## src/rtl/branch_predict_unit.sv

```systemverilog
// Branch resolution and 2-bit bimodal predictor with misprediction redirect and
// saturating branch / misprediction statistics.
module branch_predict_unit #(
  parameter int unsigned PC_W  = 32,
  parameter int unsigned IDX_W = 4,
  parameter int unsigned CNT_W = 16
) (
  input  logic             clk,
  input  logic             rst,
  input  logic [PC_W-1:0]  if_pc,
  output logic             pred_taken,
  input  logic             ex_valid,
  input  logic             ex_bran,
  input  logic [2:0]       ex_cond,
  input  logic [2:0]       ex_flag,
  input  logic [PC_W-1:0]  ex_pc,
  input  logic [PC_W-1:0]  ex_target,
  input  logic             ex_pred,
  output logic             take_bran,
  output logic             mispred,
  output logic [PC_W-1:0]  redirect_pc,
  output logic [CNT_W-1:0] bran_cnt,
  output logic [CNT_W-1:0] mispred_cnt
);

  localparam int unsigned ENTRIES = 2 ** IDX_W;

  logic [1:0]       pht [ENTRIES];
  logic [IDX_W-1:0] rd_idx;
  logic [IDX_W-1:0] wr_idx;
  logic             flag_z;
  logic             flag_v;
  logic             flag_n;
  logic             resolve;
  logic             wrong;

  assign rd_idx = if_pc[IDX_W+1:2];
  assign wr_idx = ex_pc[IDX_W+1:2];
  assign flag_z = ex_flag[2];
  assign flag_v = ex_flag[1];
  assign flag_n = ex_flag[0];

  // Lookup reads the pre-update entry; no same-cycle bypass from the resolve path.
  assign pred_taken = pht[rd_idx][1];

  always_comb begin
    take_bran = 1'b0;
    if (ex_valid && ex_bran) begin
      case (ex_cond)
        3'b000:  take_bran = flag_z;
        3'b001:  take_bran = !flag_z;
        3'b010:  take_bran = !flag_z && !flag_n;
        3'b011:  take_bran = flag_n;
        3'b100:  take_bran = flag_z || !flag_n;
        3'b101:  take_bran = flag_z || flag_n;
        3'b110:  take_bran = flag_v;
        default: take_bran = 1'b1;
      endcase
    end
  end

  assign resolve = ex_valid && ex_bran;
  assign wrong   = resolve && (take_bran != ex_pred);

  always_ff @(posedge clk) begin
    if (rst) begin
      for (int unsigned i = 0; i < ENTRIES; i++) begin
        pht[IDX_W'(i)] <= 2'b01;
      end
      mispred     <= 1'b0;
      redirect_pc <= '0;
      bran_cnt    <= '0;
      mispred_cnt <= '0;
    end else begin
      mispred <= wrong;
      if (wrong) begin
        redirect_pc <= take_bran ? ex_target : ex_pc + PC_W'(4);
      end
      if (resolve) begin
        if (take_bran) begin
          if (pht[wr_idx] != 2'b11) pht[wr_idx] <= pht[wr_idx] + 2'd1;
        end else begin
          if (pht[wr_idx] != 2'b00) pht[wr_idx] <= pht[wr_idx] - 2'd1;
        end
        if (bran_cnt != '1) bran_cnt <= bran_cnt + CNT_W'(1);
      end
      if (wrong && (mispred_cnt != '1)) begin
        mispred_cnt <= mispred_cnt + CNT_W'(1);
      end
    end
  end

endmodule

```

## config.mk

```make
export PLATFORM = ihp-sg13g2
export DESIGN_NAME = branch_predict_unit
export DESIGN_NICKNAME = d
export VERILOG_FILES = /design/src/rtl/branch_predict_unit.sv
export SDC_FILE = /design/constraint.sdc
export NUM_CORES = 1
export LEC_CHECK = 0
export BUFFER_PORTS_ARGS = -buffer_cell sg13g2_buf_2
export CAP_MARGIN = 10
export CORE_AREA = 17 17 213 216
export DETAILED_ROUTE_END_ITERATION = 10
export DIE_AREA = 0 0 230 233
export HOLD_SLACK_MARGIN = 0.06
export SLEW_MARGIN = 30
export SYNTH_ARGS = -nofsm -noshare
export SYNTH_HDL_FRONTEND = slang
export SYNTH_SLANG_ARGS = --single-unit
```

## constraint.sdc

```tcl
create_clock -name clk -period 3.1 [get_ports clk]
set_input_delay 0.155 -clock clk [delete_from_list [all_inputs] [get_ports clk]]
set_output_delay 0.155 -clock clk [all_outputs]
set_load 0.03 [all_outputs]
```

==> flow_metrics.py, run 1 <==
metrics = {
    "yosys": {
        "synth_cell_types": 38,
        "synth_area_leaders": "dfrbpq_1 (43%), mux2_1 (10%), nand2_1 (4.6%)",
        "synth_area_um2": 10970,
        "yosys.area.top_type": "dfrbpq_1",
        "ys_ff_latch": 97,
        "yosysSeqAreaShare_pct": 43.31,
        "ys_warn_count": 1,
        "netlist_instances": 632,
        "syn_area_per_cell_um2": 17.36,
        "synth_top_area_share_pct": 43.31,
    },
    "cells_and_area": {
        "diodes": 0,
        "area_growth_pct": 23.19,
        "drive_above_1_share_pct": 19.20,
        "nets": 995,
    },
    "critical_path": {
        "worstPathRequired_ps": 2940,
        "start_kind": "input pin",
        "cp-end-kind": "primary output",
        "critPathMaxFanout": 8,
        "path_class": "input pin to primary output",
        "arrival_ps": 1740,
    },
    "outcome": {
        "status": "finished, violations left",
        "violations": "max-fanout violations",
    },
    "grt": {
        "grt_pass1_wl_mm": 35.99,
        "grt_use_total_pct": 5.912,
        "grt_pass1_vias": 5226,
        "grt_max_degree": 17,
        "overflow": 0,
        "antenna_found_initial": 0,
    },
    "clocking": {
        "cts_buffer_depth": 2,
        "path_clk_slew_ps": 30,
        "htreeDepth": 4,
        "cts_tree": "done",
        "post_cts_resized": 0,
        "ctsRootBufferMaster": "buf_8",
        "ctsHoldBuffers": 0,
        "clk_latency_ps": 300,
        "cts_inserted_buffers": 17,
        "cts_setup_buffers": 0,
        "clock_sinks": 97,
    },
    "drt": {
        "viasPerCell": 5.513,
        "wl_mm": 23.69,
        "wl_metal2_mm": 12.76,
        "drc": 0,
        "routedWlPerCell_um": 26.30,
        "drtIter0Drc": 308,
        "ant_nets": 0,
        "dr_wl_metal4_um": 269,
        "detail_route.first_pass.iterations": 4,
        "vias": 4967,
        "routed-wl-metal3_mm": 10.67,
    },
    "sta": {
        "skew_ps": 9.791,
        "max_freq_ghz": 0.5268,
        "finalSetupTns_ps": 0,
        "rsz0062_at_grt": "no",
        "worst_slew_pin_slew_ps": 529.4,
        "slew_headroom_pct": 78.89,
        "finalMaxSlewViolations": 0,
        "whs_ps": 118.4,
        "hold_viol": 0,
        "drv_fanout": 1,
        "period_share_pct": 61.24,
        "setup_violations": 0,
        "min_period_ps": 1898,
    },
    "floorplanning": {
        "tap-cell-count": 0,
        "dieArea_um2": 53590,
        "die_w_um": 230,
        "core.rowCount": 52,
        "initial_utilization_pct": 28.57,
        "io_pins": 174,
        "core_area_um2": 38400,
        "chipHeight_um": 233,
    },
    "place": {
        "place.gp.congestion": 0.5538,
        "portBuffers": 145,
        "hpwl_mm": 19.22,
    },
    "pwr": {
        "p_leak_nw": 1620,
        "cellPowerDensity_nw_per_um2": 234.2,
        "fin_total_pwr_mw": 3.166,
        "vdd_drop_max_mv": 3.557,
    },
    "worst_hold_path": {
        "hp-class": "input pin to register",
    },
    "run": {
        "cap_viol_max_count": 0,
    },
}
[flip-flops by register name, indices dropped and copies added, names as in the netlist]
| signal | flops |
|---|---|
| redirect_pc | 32 |
| bran_cnt | 16 |
| mispred_cnt | 16 |
| mispred | 1 |
| pht | 32 |
[worst max-delay path: stages]
cell     delay, ps
buf_2           70
or2_1          110
a22oi_1         90
o21ai_1        200
nor3_1         490
buf_1          230
buf_1          230
buf_2          180
[worst paths after layout]
kind	cells after the start	to	startpoint	slack, ps
max	8	take_bran	ex_flag[2]	1200
min	4	redirect_pc[28]$_SDFFE_PP0P_	ex_target[28]	120
max reg2reg	8	mispred_cnt[2]$_SDFFE_PP0P_	mispred_cnt[0]$_SDFFE_PP0P_	1380
min reg2reg	2	redirect_pc[13]$_SDFFE_PP0P_	redirect_pc[13]$_SDFFE_PP0P_	300
[cell usage in the layout, fill, tap and decap left out, types with 33 or more instances in the layout]
cell and n:
a21oi_1 48, buf_1 46, buf_2 145, dfrbpq_1 97, inv_1 35, mux2_1 62
nand2_1 70, nor2_1 35, tiehi 97, xnor2_1 33
[power by group]
| part | switching [mW] | internal (mW) |
|---|---|---|
| Sequential | 0.00965 | 1.70 |
| Combinational | 0.148 | 0.116 |
| Clock | 0.407 | 0.787 |
| Total | 0.565 | 2.60 |
[cell usage after synthesis]
cell and n:
and2_2 1, and2_1 11, a21oi_1 48, nand2b_1 7, nor4_1 3, buf_8 6, nor2_1 35, or2_1 18
a22oi_1 5, or3_1 6, mux2_1 62, buf_1 18, nand3_1 26, and4_1 11, a21oi_2 2, nand2_2 1
nor3_2 1, nor2_2 1, mux4_1 13, xor2_1 11, nand3b_1 5, nand2_1 70, buf_4 3, nor2b_1 22
xnor2_1 33, nor3_1 14, o21ai_1 9, a221oi_1 1, buf_16 3, and3_1 6, mux2_2 1, buf_2 20
a21o_1 8, nand4_1 29, nor2b_2 4, inv_1 20, tiehi 1, dfrbpq_1 97
[stage by stage]
stage,std cells,utilization [%],setup WS [ps],area [um^2]
final,901,35.20,1202,13520
after CTS,901,35.20,1123,13520
after global routing,901,35.20,980.2,13520
after global placement,869,33.03,989.4,12680
after detailed placement,869,33.03,977.7,12680
after floorplan,728,-,1594,11670
[cells by family (layout without fill, tap and decap cells)]
group | after synthesis | count (layout) | share of synthesized area [%]
buffers and inverters | 70 | 243 | 6.764
multiplexers | 76 | 76 | 14.95
XOR/XNOR | 44 | 44 | 5.821
other | 1 | 97 | 0.06615
flip-flops | 97 | 97 | 43.31
AO/OA/AOI/OAI | 73 | 73 | 6.531
AND/OR/NAND/NOR | 271 | 271 | 22.56
[area by class of cell]
| cell class | instances | area (um^2) |
|---|---|---|
| Fill cell | 2485 | 24880 |
| Clock buffer | 17 | 749.3 |
| Multi-Input combinational cell | 464 | 5470 |
| Clock inverter | 15 | 81.65 |
| Sequential cell | 97 | 4752 |
| Inverter | 20 | 108.9 |
| Tie cell | 97 | 704.0 |
| Timing Repair Buffer | 191 | 1649 |
[metal layers]
metal	part of all wire, %	GRT usage, %	vias to the layer above
Metal1	-	-	2714
Metal2	54	14.39	2204
Metal3	45	9.669	49
Metal4	1.1	0.008003	0
Metal5	0	0	-
(Power assumes the default switching activity.)
==> inputs of run 2 (changes only) <==
clock period = 1.75 ns   (was 3.1 ns; I/O delays follow)
==> run 2 against run 1 <==
The flow still finishes with violations (max-fanout violations). Critical path depth rose by 1. Sequential power rose by 77%. First-iteration DRC count fell by 6.5%. Worst hold slack got worse by 42 ps. Die area did not move. Worst setup slack got worse by 1100 ps. Total power rose by 78%. Clock-buffer cell count did not move. Sequential share of layout area fell by 1.3 points. Routed wire length rose by 2.9%. Critical endpoint is now mispred_cnt[2]$_SDFFE_PP0P_. Largest cell class unchanged. Largest power group unchanged.
==> flow_metrics.py, run 2 (synthesis results as in run 1) <==
metrics = {
    "floorplanning": {
        "initial_utilization_pct": 28.57,
        "io_pins": 174,
        "chipHeight_um": 233,
        "die_w_um": 230,
        "dieArea_um2": 53590,
        "tap-cell-count": 0,
        "core_area_um2": 38400,
        "core.rowCount": 52,
    },
    "critical_path": {
        "r2r-end": "mispred_cnt[2]$_SDFFE_PP0P_",
        "arrival_ps": 1790,
        "crit_chain": "and4_1 -> and2_1 -> and4_1 -> and2_1 -> a221oi_1 -> buf_2 -> buf_2 -> a21o_1 -> a21oi_1",
        "cp-end-kind": "register",
        "reg2reg_depth": 9,
        "cp_num_buf_inv": 2,
        "path_class": "register to register",
        "worstPathRequired_ps": 1920,
        "cpLargestDelayFamily": "simple AND/OR/NAND/NOR gates",
        "cp_slowest_cell": "dfrbpq_1",
        "slowest_delay_ps": 240,
        "rrSetupSlack_ps": 130,
        "critPathMaxFanout": 8,
        "r2r_start": "mispred_cnt[0]$_SDFFE_PP0P_",
        "start_kind": "register",
        "cp-startpoint": "mispred_cnt[0]$_SDFFE_PP0P_",
    },
    "pwr": {
        "cellPowerDensity_nw_per_um2": 402.2,
        "p_sw_mw": 0.9988,
        "vdd_drop_max_mv": 24.08,
        "swShare_pct": 17.71,
        "seq_power_share_pct": 53.6,
        "clock_power_share_pct": 37.4,
        "power_frac_comb_pct": 9.1,
        "p_leak_nw": 1594,
        "internal-power_mw": 4.641,
    },
    "sta": {
        "rsz0062_at_grt": "no",
        "finalMaxSlewViolations": 0,
        "skew_ps": 7.689,
        "finalSetupTns_ps": 0,
        "hold_viol": 0,
        "min_period_ps": 1621,
        "worst_slew_pin_slew_ps": 394.7,
        "max_freq_ghz": 0.6170,
        "slew_headroom_pct": 84.26,
        "period_share_pct": 92.61,
        "setup_violations": 0,
        "drv_fanout": 1,
    },
    "cells_and_area": {
        "final_cell_mix": "buf_2 (155), dfrbpq_1 (97), tiehi (97)",
        "nets": 1033,
        "diodes": 0,
        "area_growth_pct": 27.85,
        "drive_above_1_share_pct": 20.02,
        "top_regs": "pht x32, redirect_pc x32",
        "layout_commonest_cell": "buf_2",
        "utilization_pct": 36.53,
        "nFillCells": 2491,
    },
    "drt": {
        "viasPerCell": 5.455,
        "drtIter0Drc": 288,
        "dr_wl_metal4_um": 553,
        "wl_mm": 24.38,
        "routed-wl-metal3_mm": 10.52,
        "wl_metal2_mm": 13.31,
        "drc": 0,
        "detail_route.first_pass.iterations": 4,
        "ant_nets": 0,
        "vias": 5122,
        "routedWlPerCell_um": 25.96,
    },
    "clocking": {
        "ctsRootBufferMaster": "buf_8",
        "cts_buffer_depth": 2,
        "cts_setup_buffers": 0,
        "htreeDepth": 4,
        "cts_tree": "done",
        "cts_inserted_buffers": 17,
        "path_clk_slew_ps": 30,
        "clk_latency_ps": 300,
        "clock_sinks": 97,
    },
    "worst_hold_path": {
        "hp-class": "input pin to register",
        "min_to": "redirect_pc[27]$_SDFFE_PP0P_",
        "min_from": "ex_target[27]",
        "holdPathStages": 4,
    },
    "outcome": {
        "violations": "max-fanout violations",
        "status": "finished, violations left",
    },
    "grt": {
        "grt_pass1_wl_mm": 37.00,
        "grt_max_degree": 17,
        "grt_pass1_vias": 5359,
        "antenna_found_initial": 0,
        "grt_use_total_pct": 6.072,
        "overflow": 0,
    },
    "run": {
        "cap_viol_max_count": 0,
    },
    "place": {
        "portBuffers": 145,
        "place.gp.congestion": 0.5624,
        "hpwl_mm": 19.77,
    },
}
run 2: cell type report:
class | instances | area (um^2) | share of cell area (%)
tie | 97 | 704.0 | 5.019
timing repair buffer | 229 | 2161 | 15.41
clock inverter | 15 | 81.65 | 0.5821
multi-input combinational | 464 | 5470 | 39.00
sequential | 97 | 4752 | 33.88
inverter | 20 | 108.9 | 0.7761
clock buffer | 17 | 749.3 | 5.342
run 2: repair_timing:
item                                    4_1_cts  5_1_grt
gates resized for setup                       0        0
endpoints found under the setup margin        0        0
endpoints found under the hold margin        13        0
hold buffers                                 15        0
run 2: layer usage:
| metal | vias up | part of all wire (%) | GRT usage (%) |
|---|---|---|---|
| Metal5 | - | 0.016 | 0 |
| Metal4 | 2 | 2.3 | 0.09604 |
| Metal3 | 77 | 43 | 9.287 |
| Metal2 | 2258 | 55 | 15.49 |
| Metal1 | 2785 | - | - |
run 2: power by group through the flow:
stage / Sequential, mW / Combinational (mW) / Clock [mW]
floorplan: 3.08 / 0.299 / 0
global placement: 3.05 / 0.482 / 0
detailed placement: 3.05 / 0.486 / 0
CTS: 3.02 / 0.510 / 2.17
global route: 3.02 / 0.558 / 2.24
finish: 3.02 / 0.512 / 2.11
run 2: worst max-delay path by stage:
stage                                    to  slack, ps  cells after the start
3_5_place_dp   redirect_pc[29]$_SDFFE_PP0P_         50                     11
5_1_grt         mispred_cnt[2]$_SDFFE_PP0P_         20                      9
2_1_floorplan  mispred_cnt[11]$_SDFFE_PP0P_        240                      9
3_3_place_gp   redirect_pc[30]$_SDFFE_PP0P_         90                     10
6_report        mispred_cnt[2]$_SDFFE_PP0P_        130                      9
4_1_cts         mispred_cnt[2]$_SDFFE_PP0P_        150                      9
run 2: worst reg2reg max path, stage delays in order (launching register included):
cell and delay [ps]:
dfrbpq_1 240, and4_1 190, and2_1 160, and4_1 230
and2_1 120, a221oi_1 70, buf_2 150, buf_2 130
a21o_1 130, a21oi_1 70
run 2: through the flow:
step	cell area, um^2	hold slack (ps)	setup slack, ps	std cells	power (mW)
3_5_place_dp	12950	288.6	52.74	892	3.536
3_3_place_gp	12950	282.8	89.86	892	3.530
2_1_floorplan	11670	281.4	244.0	728	3.376
6_report	14030	76.04	129.3	939	5.641
5_1_grt	14030	69.93	20.60	939	5.825
4_1_cts	14030	60.12	145.2	939	5.697
==> inputs of run 3 (changes only) <==
CORE_AREA = 17 17 175 178   (was 17 17 213 216)
DIE_AREA = 0 0 192 195   (was 0 0 230 233)
PLACE_DENSITY = 0.69   (was unset)
TNS_END_PERCENT = 30   (was unset)
==> run 3 against run 2 <==
The flow still finishes with violations (max-fanout violations). Register-to-register slack better by 60 ps. Fmax up 3.7%. Sequential share of layout area up 0.38 points. Flip-flop and latch count unchanged. Global-route usage up 2.1 points. Worst setup slack better by 58 ps. Critical path depth unchanged. Utilization up 19 points. Combinational power down 3%. Clock skew about the same. Worst hold slack better by 1.5 ps.
==> flow_metrics.py, run 3 (synthesis results as in run 1) <==
metrics = {
    "clocking": {
        "clock_sinks": 97,
        "cts_tree": "done",
        "path_clk_slew_ps": 30,
        "clk_latency_ps": 300,
        "cts_buffer_depth": 2,
        "cts_inserted_buffers": 17,
        "post_cts_resized": 0,
        "ctsRootBufferMaster": "buf_8",
        "htreeDepth": 4,
    },
    "sta": {
        "setup_violations": 0,
        "fin_ws_ps": 187.2,
        "drv_fanout": 1,
        "finalSetupTns_ps": 0,
        "worst_slew_pin_slew_ps": 295.0,
        "finalMaxSlewViolations": 0,
        "max_freq_ghz": 0.6399,
        "rsz0062_at_grt": "no",
        "period_share_pct": 89.30,
        "whs_ps": 77.52,
        "skew_ps": 7.930,
        "slew_headroom_pct": 88.23,
        "hold_viol": 0,
        "min_period_ps": 1563,
    },
    "grt": {
        "grt_pass1_vias": 5328,
        "grt_use_total_pct": 8.151,
        "grt_pass1_wl_mm": 35.05,
        "antenna_found_initial": 0,
        "grt_max_degree": 17,
        "overflow": 0,
    },
    "pwr": {
        "cellPowerDensity_nw_per_um2": 405.2,
        "p_leak_nw": 774.7,
        "fin_total_pwr_mw": 5.621,
        "vdd_drop_max_mv": 5.031,
    },
    "cells_and_area": {
        "stdcell_count": 927,
        "diodes": 0,
        "nFillCells": 1379,
        "drive_above_1_share_pct": 20.39,
        "fin_area_um2": 13870,
        "top_regs": "pht x32, redirect_pc x32",
        "nets": 1021,
        "utilization_pct": 55.50,
        "final_cell_mix": "buf_2 (157), dfrbpq_1 (97), tiehi (97)",
        "area_growth_pct": 26.44,
        "layout_commonest_cell": "buf_2",
    },
    "drt": {
        "wl_metal2_mm": 12.22,
        "dr_wl_metal4_um": 732,
        "drtIter0Drc": 257,
        "detail_route.first_pass.iterations": 5,
        "ant_nets": 0,
        "vias": 5156,
        "viasPerCell": 5.562,
        "wl_mm": 22.90,
        "routed-wl-metal3_mm": 9.940,
        "routedWlPerCell_um": 24.70,
        "drc": 0,
    },
    "floorplanning": {
        "tap-cell-count": 0,
        "core.rowCount": 42,
        "io_pins": 174,
        "initial_utilization_pct": 43.90,
        "dieArea_um2": 37440,
        "chipHeight_um": 195,
        "core_area_um2": 25000,
        "die_w_um": 192,
    },
    "critical_path": {
        "r2r-end": "mispred_cnt[3]$_SDFFE_PP0P_",
        "crit_end": "mispred_cnt[3]$_SDFFE_PP0P_",
        "crit_chain": "and4_1 -> and2_1 -> and4_1 -> and2_1 -> a221oi_1 -> buf_2 -> buf_2 -> a21o_1 -> a21oi_1",
        "start_kind": "register",
        "slowest_delay_ps": 230,
        "worstPathRequired_ps": 1930,
        "r2r_start": "mispred_cnt[2]$_SDFFE_PP0P_",
        "cp_slowest_cell": "and4_1",
        "rrSetupSlack_ps": 190,
        "path_class": "register to register",
        "reg2reg_depth": 9,
        "cp-end-kind": "register",
        "cp-startpoint": "mispred_cnt[2]$_SDFFE_PP0P_",
        "critPathMaxFanout": 8,
        "arrival_ps": 1750,
    },
    "place": {
        "place_area_um2": 12880,
        "hpwl_mm": 18.22,
        "dp_slack_ps": 39.57,
        "portBuffers": 145,
        "place.gp.congestion": 0.5447,
        "placed_cells": 885,
    },
    "outcome": {
        "status": "finished, violations left",
        "violations": "max-fanout violations",
    },
    "worst_hold_path": {
        "hp-class": "input pin to register",
        "min_from": "ex_pc[0]",
        "holdPathStages": 4,
    },
    "run": {
        "cap_viol_max_count": 0,
    },
}
==> run 3: area by class of cell <==
| type | count | area (um^2) | share of cell area [%] |
|---|---|---|---|
| tie cells | 97 | 704.0 | 5.075 |
| clock buffers | 17 | 749.3 | 5.402 |
| multi-input cells | 464 | 5470 | 39.43 |
| repair buffers | 217 | 2007 | 14.47 |
| flip-flops and latches | 97 | 4752 | 34.25 |
| inverters | 20 | 108.9 | 0.7847 |
| clock inverters | 15 | 81.65 | 0.5885 |
==> run 3: repair_timing <==
item,4_1_cts,5_1_grt
hold endpoints to repair,4,6
setup buffers,0,0
hold buffers,4,6
==> run 3: how the worst min path moves through the flow <==
stage	end
3_5_place_dp	redirect_pc[30]$_SDFFE_PP0P_
3_3_place_gp	redirect_pc[29]$_SDFFE_PP0P_
4_1_cts	redirect_pc[1]$_SDFFE_PP0P_
5_1_grt	redirect_pc[5]$_SDFFE_PP0P_
6_report	redirect_pc[0]$_SDFFE_PP0P_
2_1_floorplan	redirect_pc[28]$_SDFFE_PP0P_
==> run 3: worst max-delay path: cells and delay by family (launching register included) <==
family          cells  cell delay [ps]
flops               1              200
buf+inv             2              270
compound gates      3              270
simple gates        4              710
==> run 3: report_power, final <==
group          switching, mW  total, mW  internal (mW)
sequential            0.0173       3.02           3.00
combinational          0.264      0.495          0.231
clock                  0.707       2.10           1.40
==> run 3: metal layers <==
layer   part of all wire [%]  global-route usage, %  up-vias
Metal3                    43                  12.66      116
Metal4                   3.2                 0.2205        0
Metal1                     -                      -     2763
Metal5                     0                      0        -
Metal2                    53                  20.49     2277
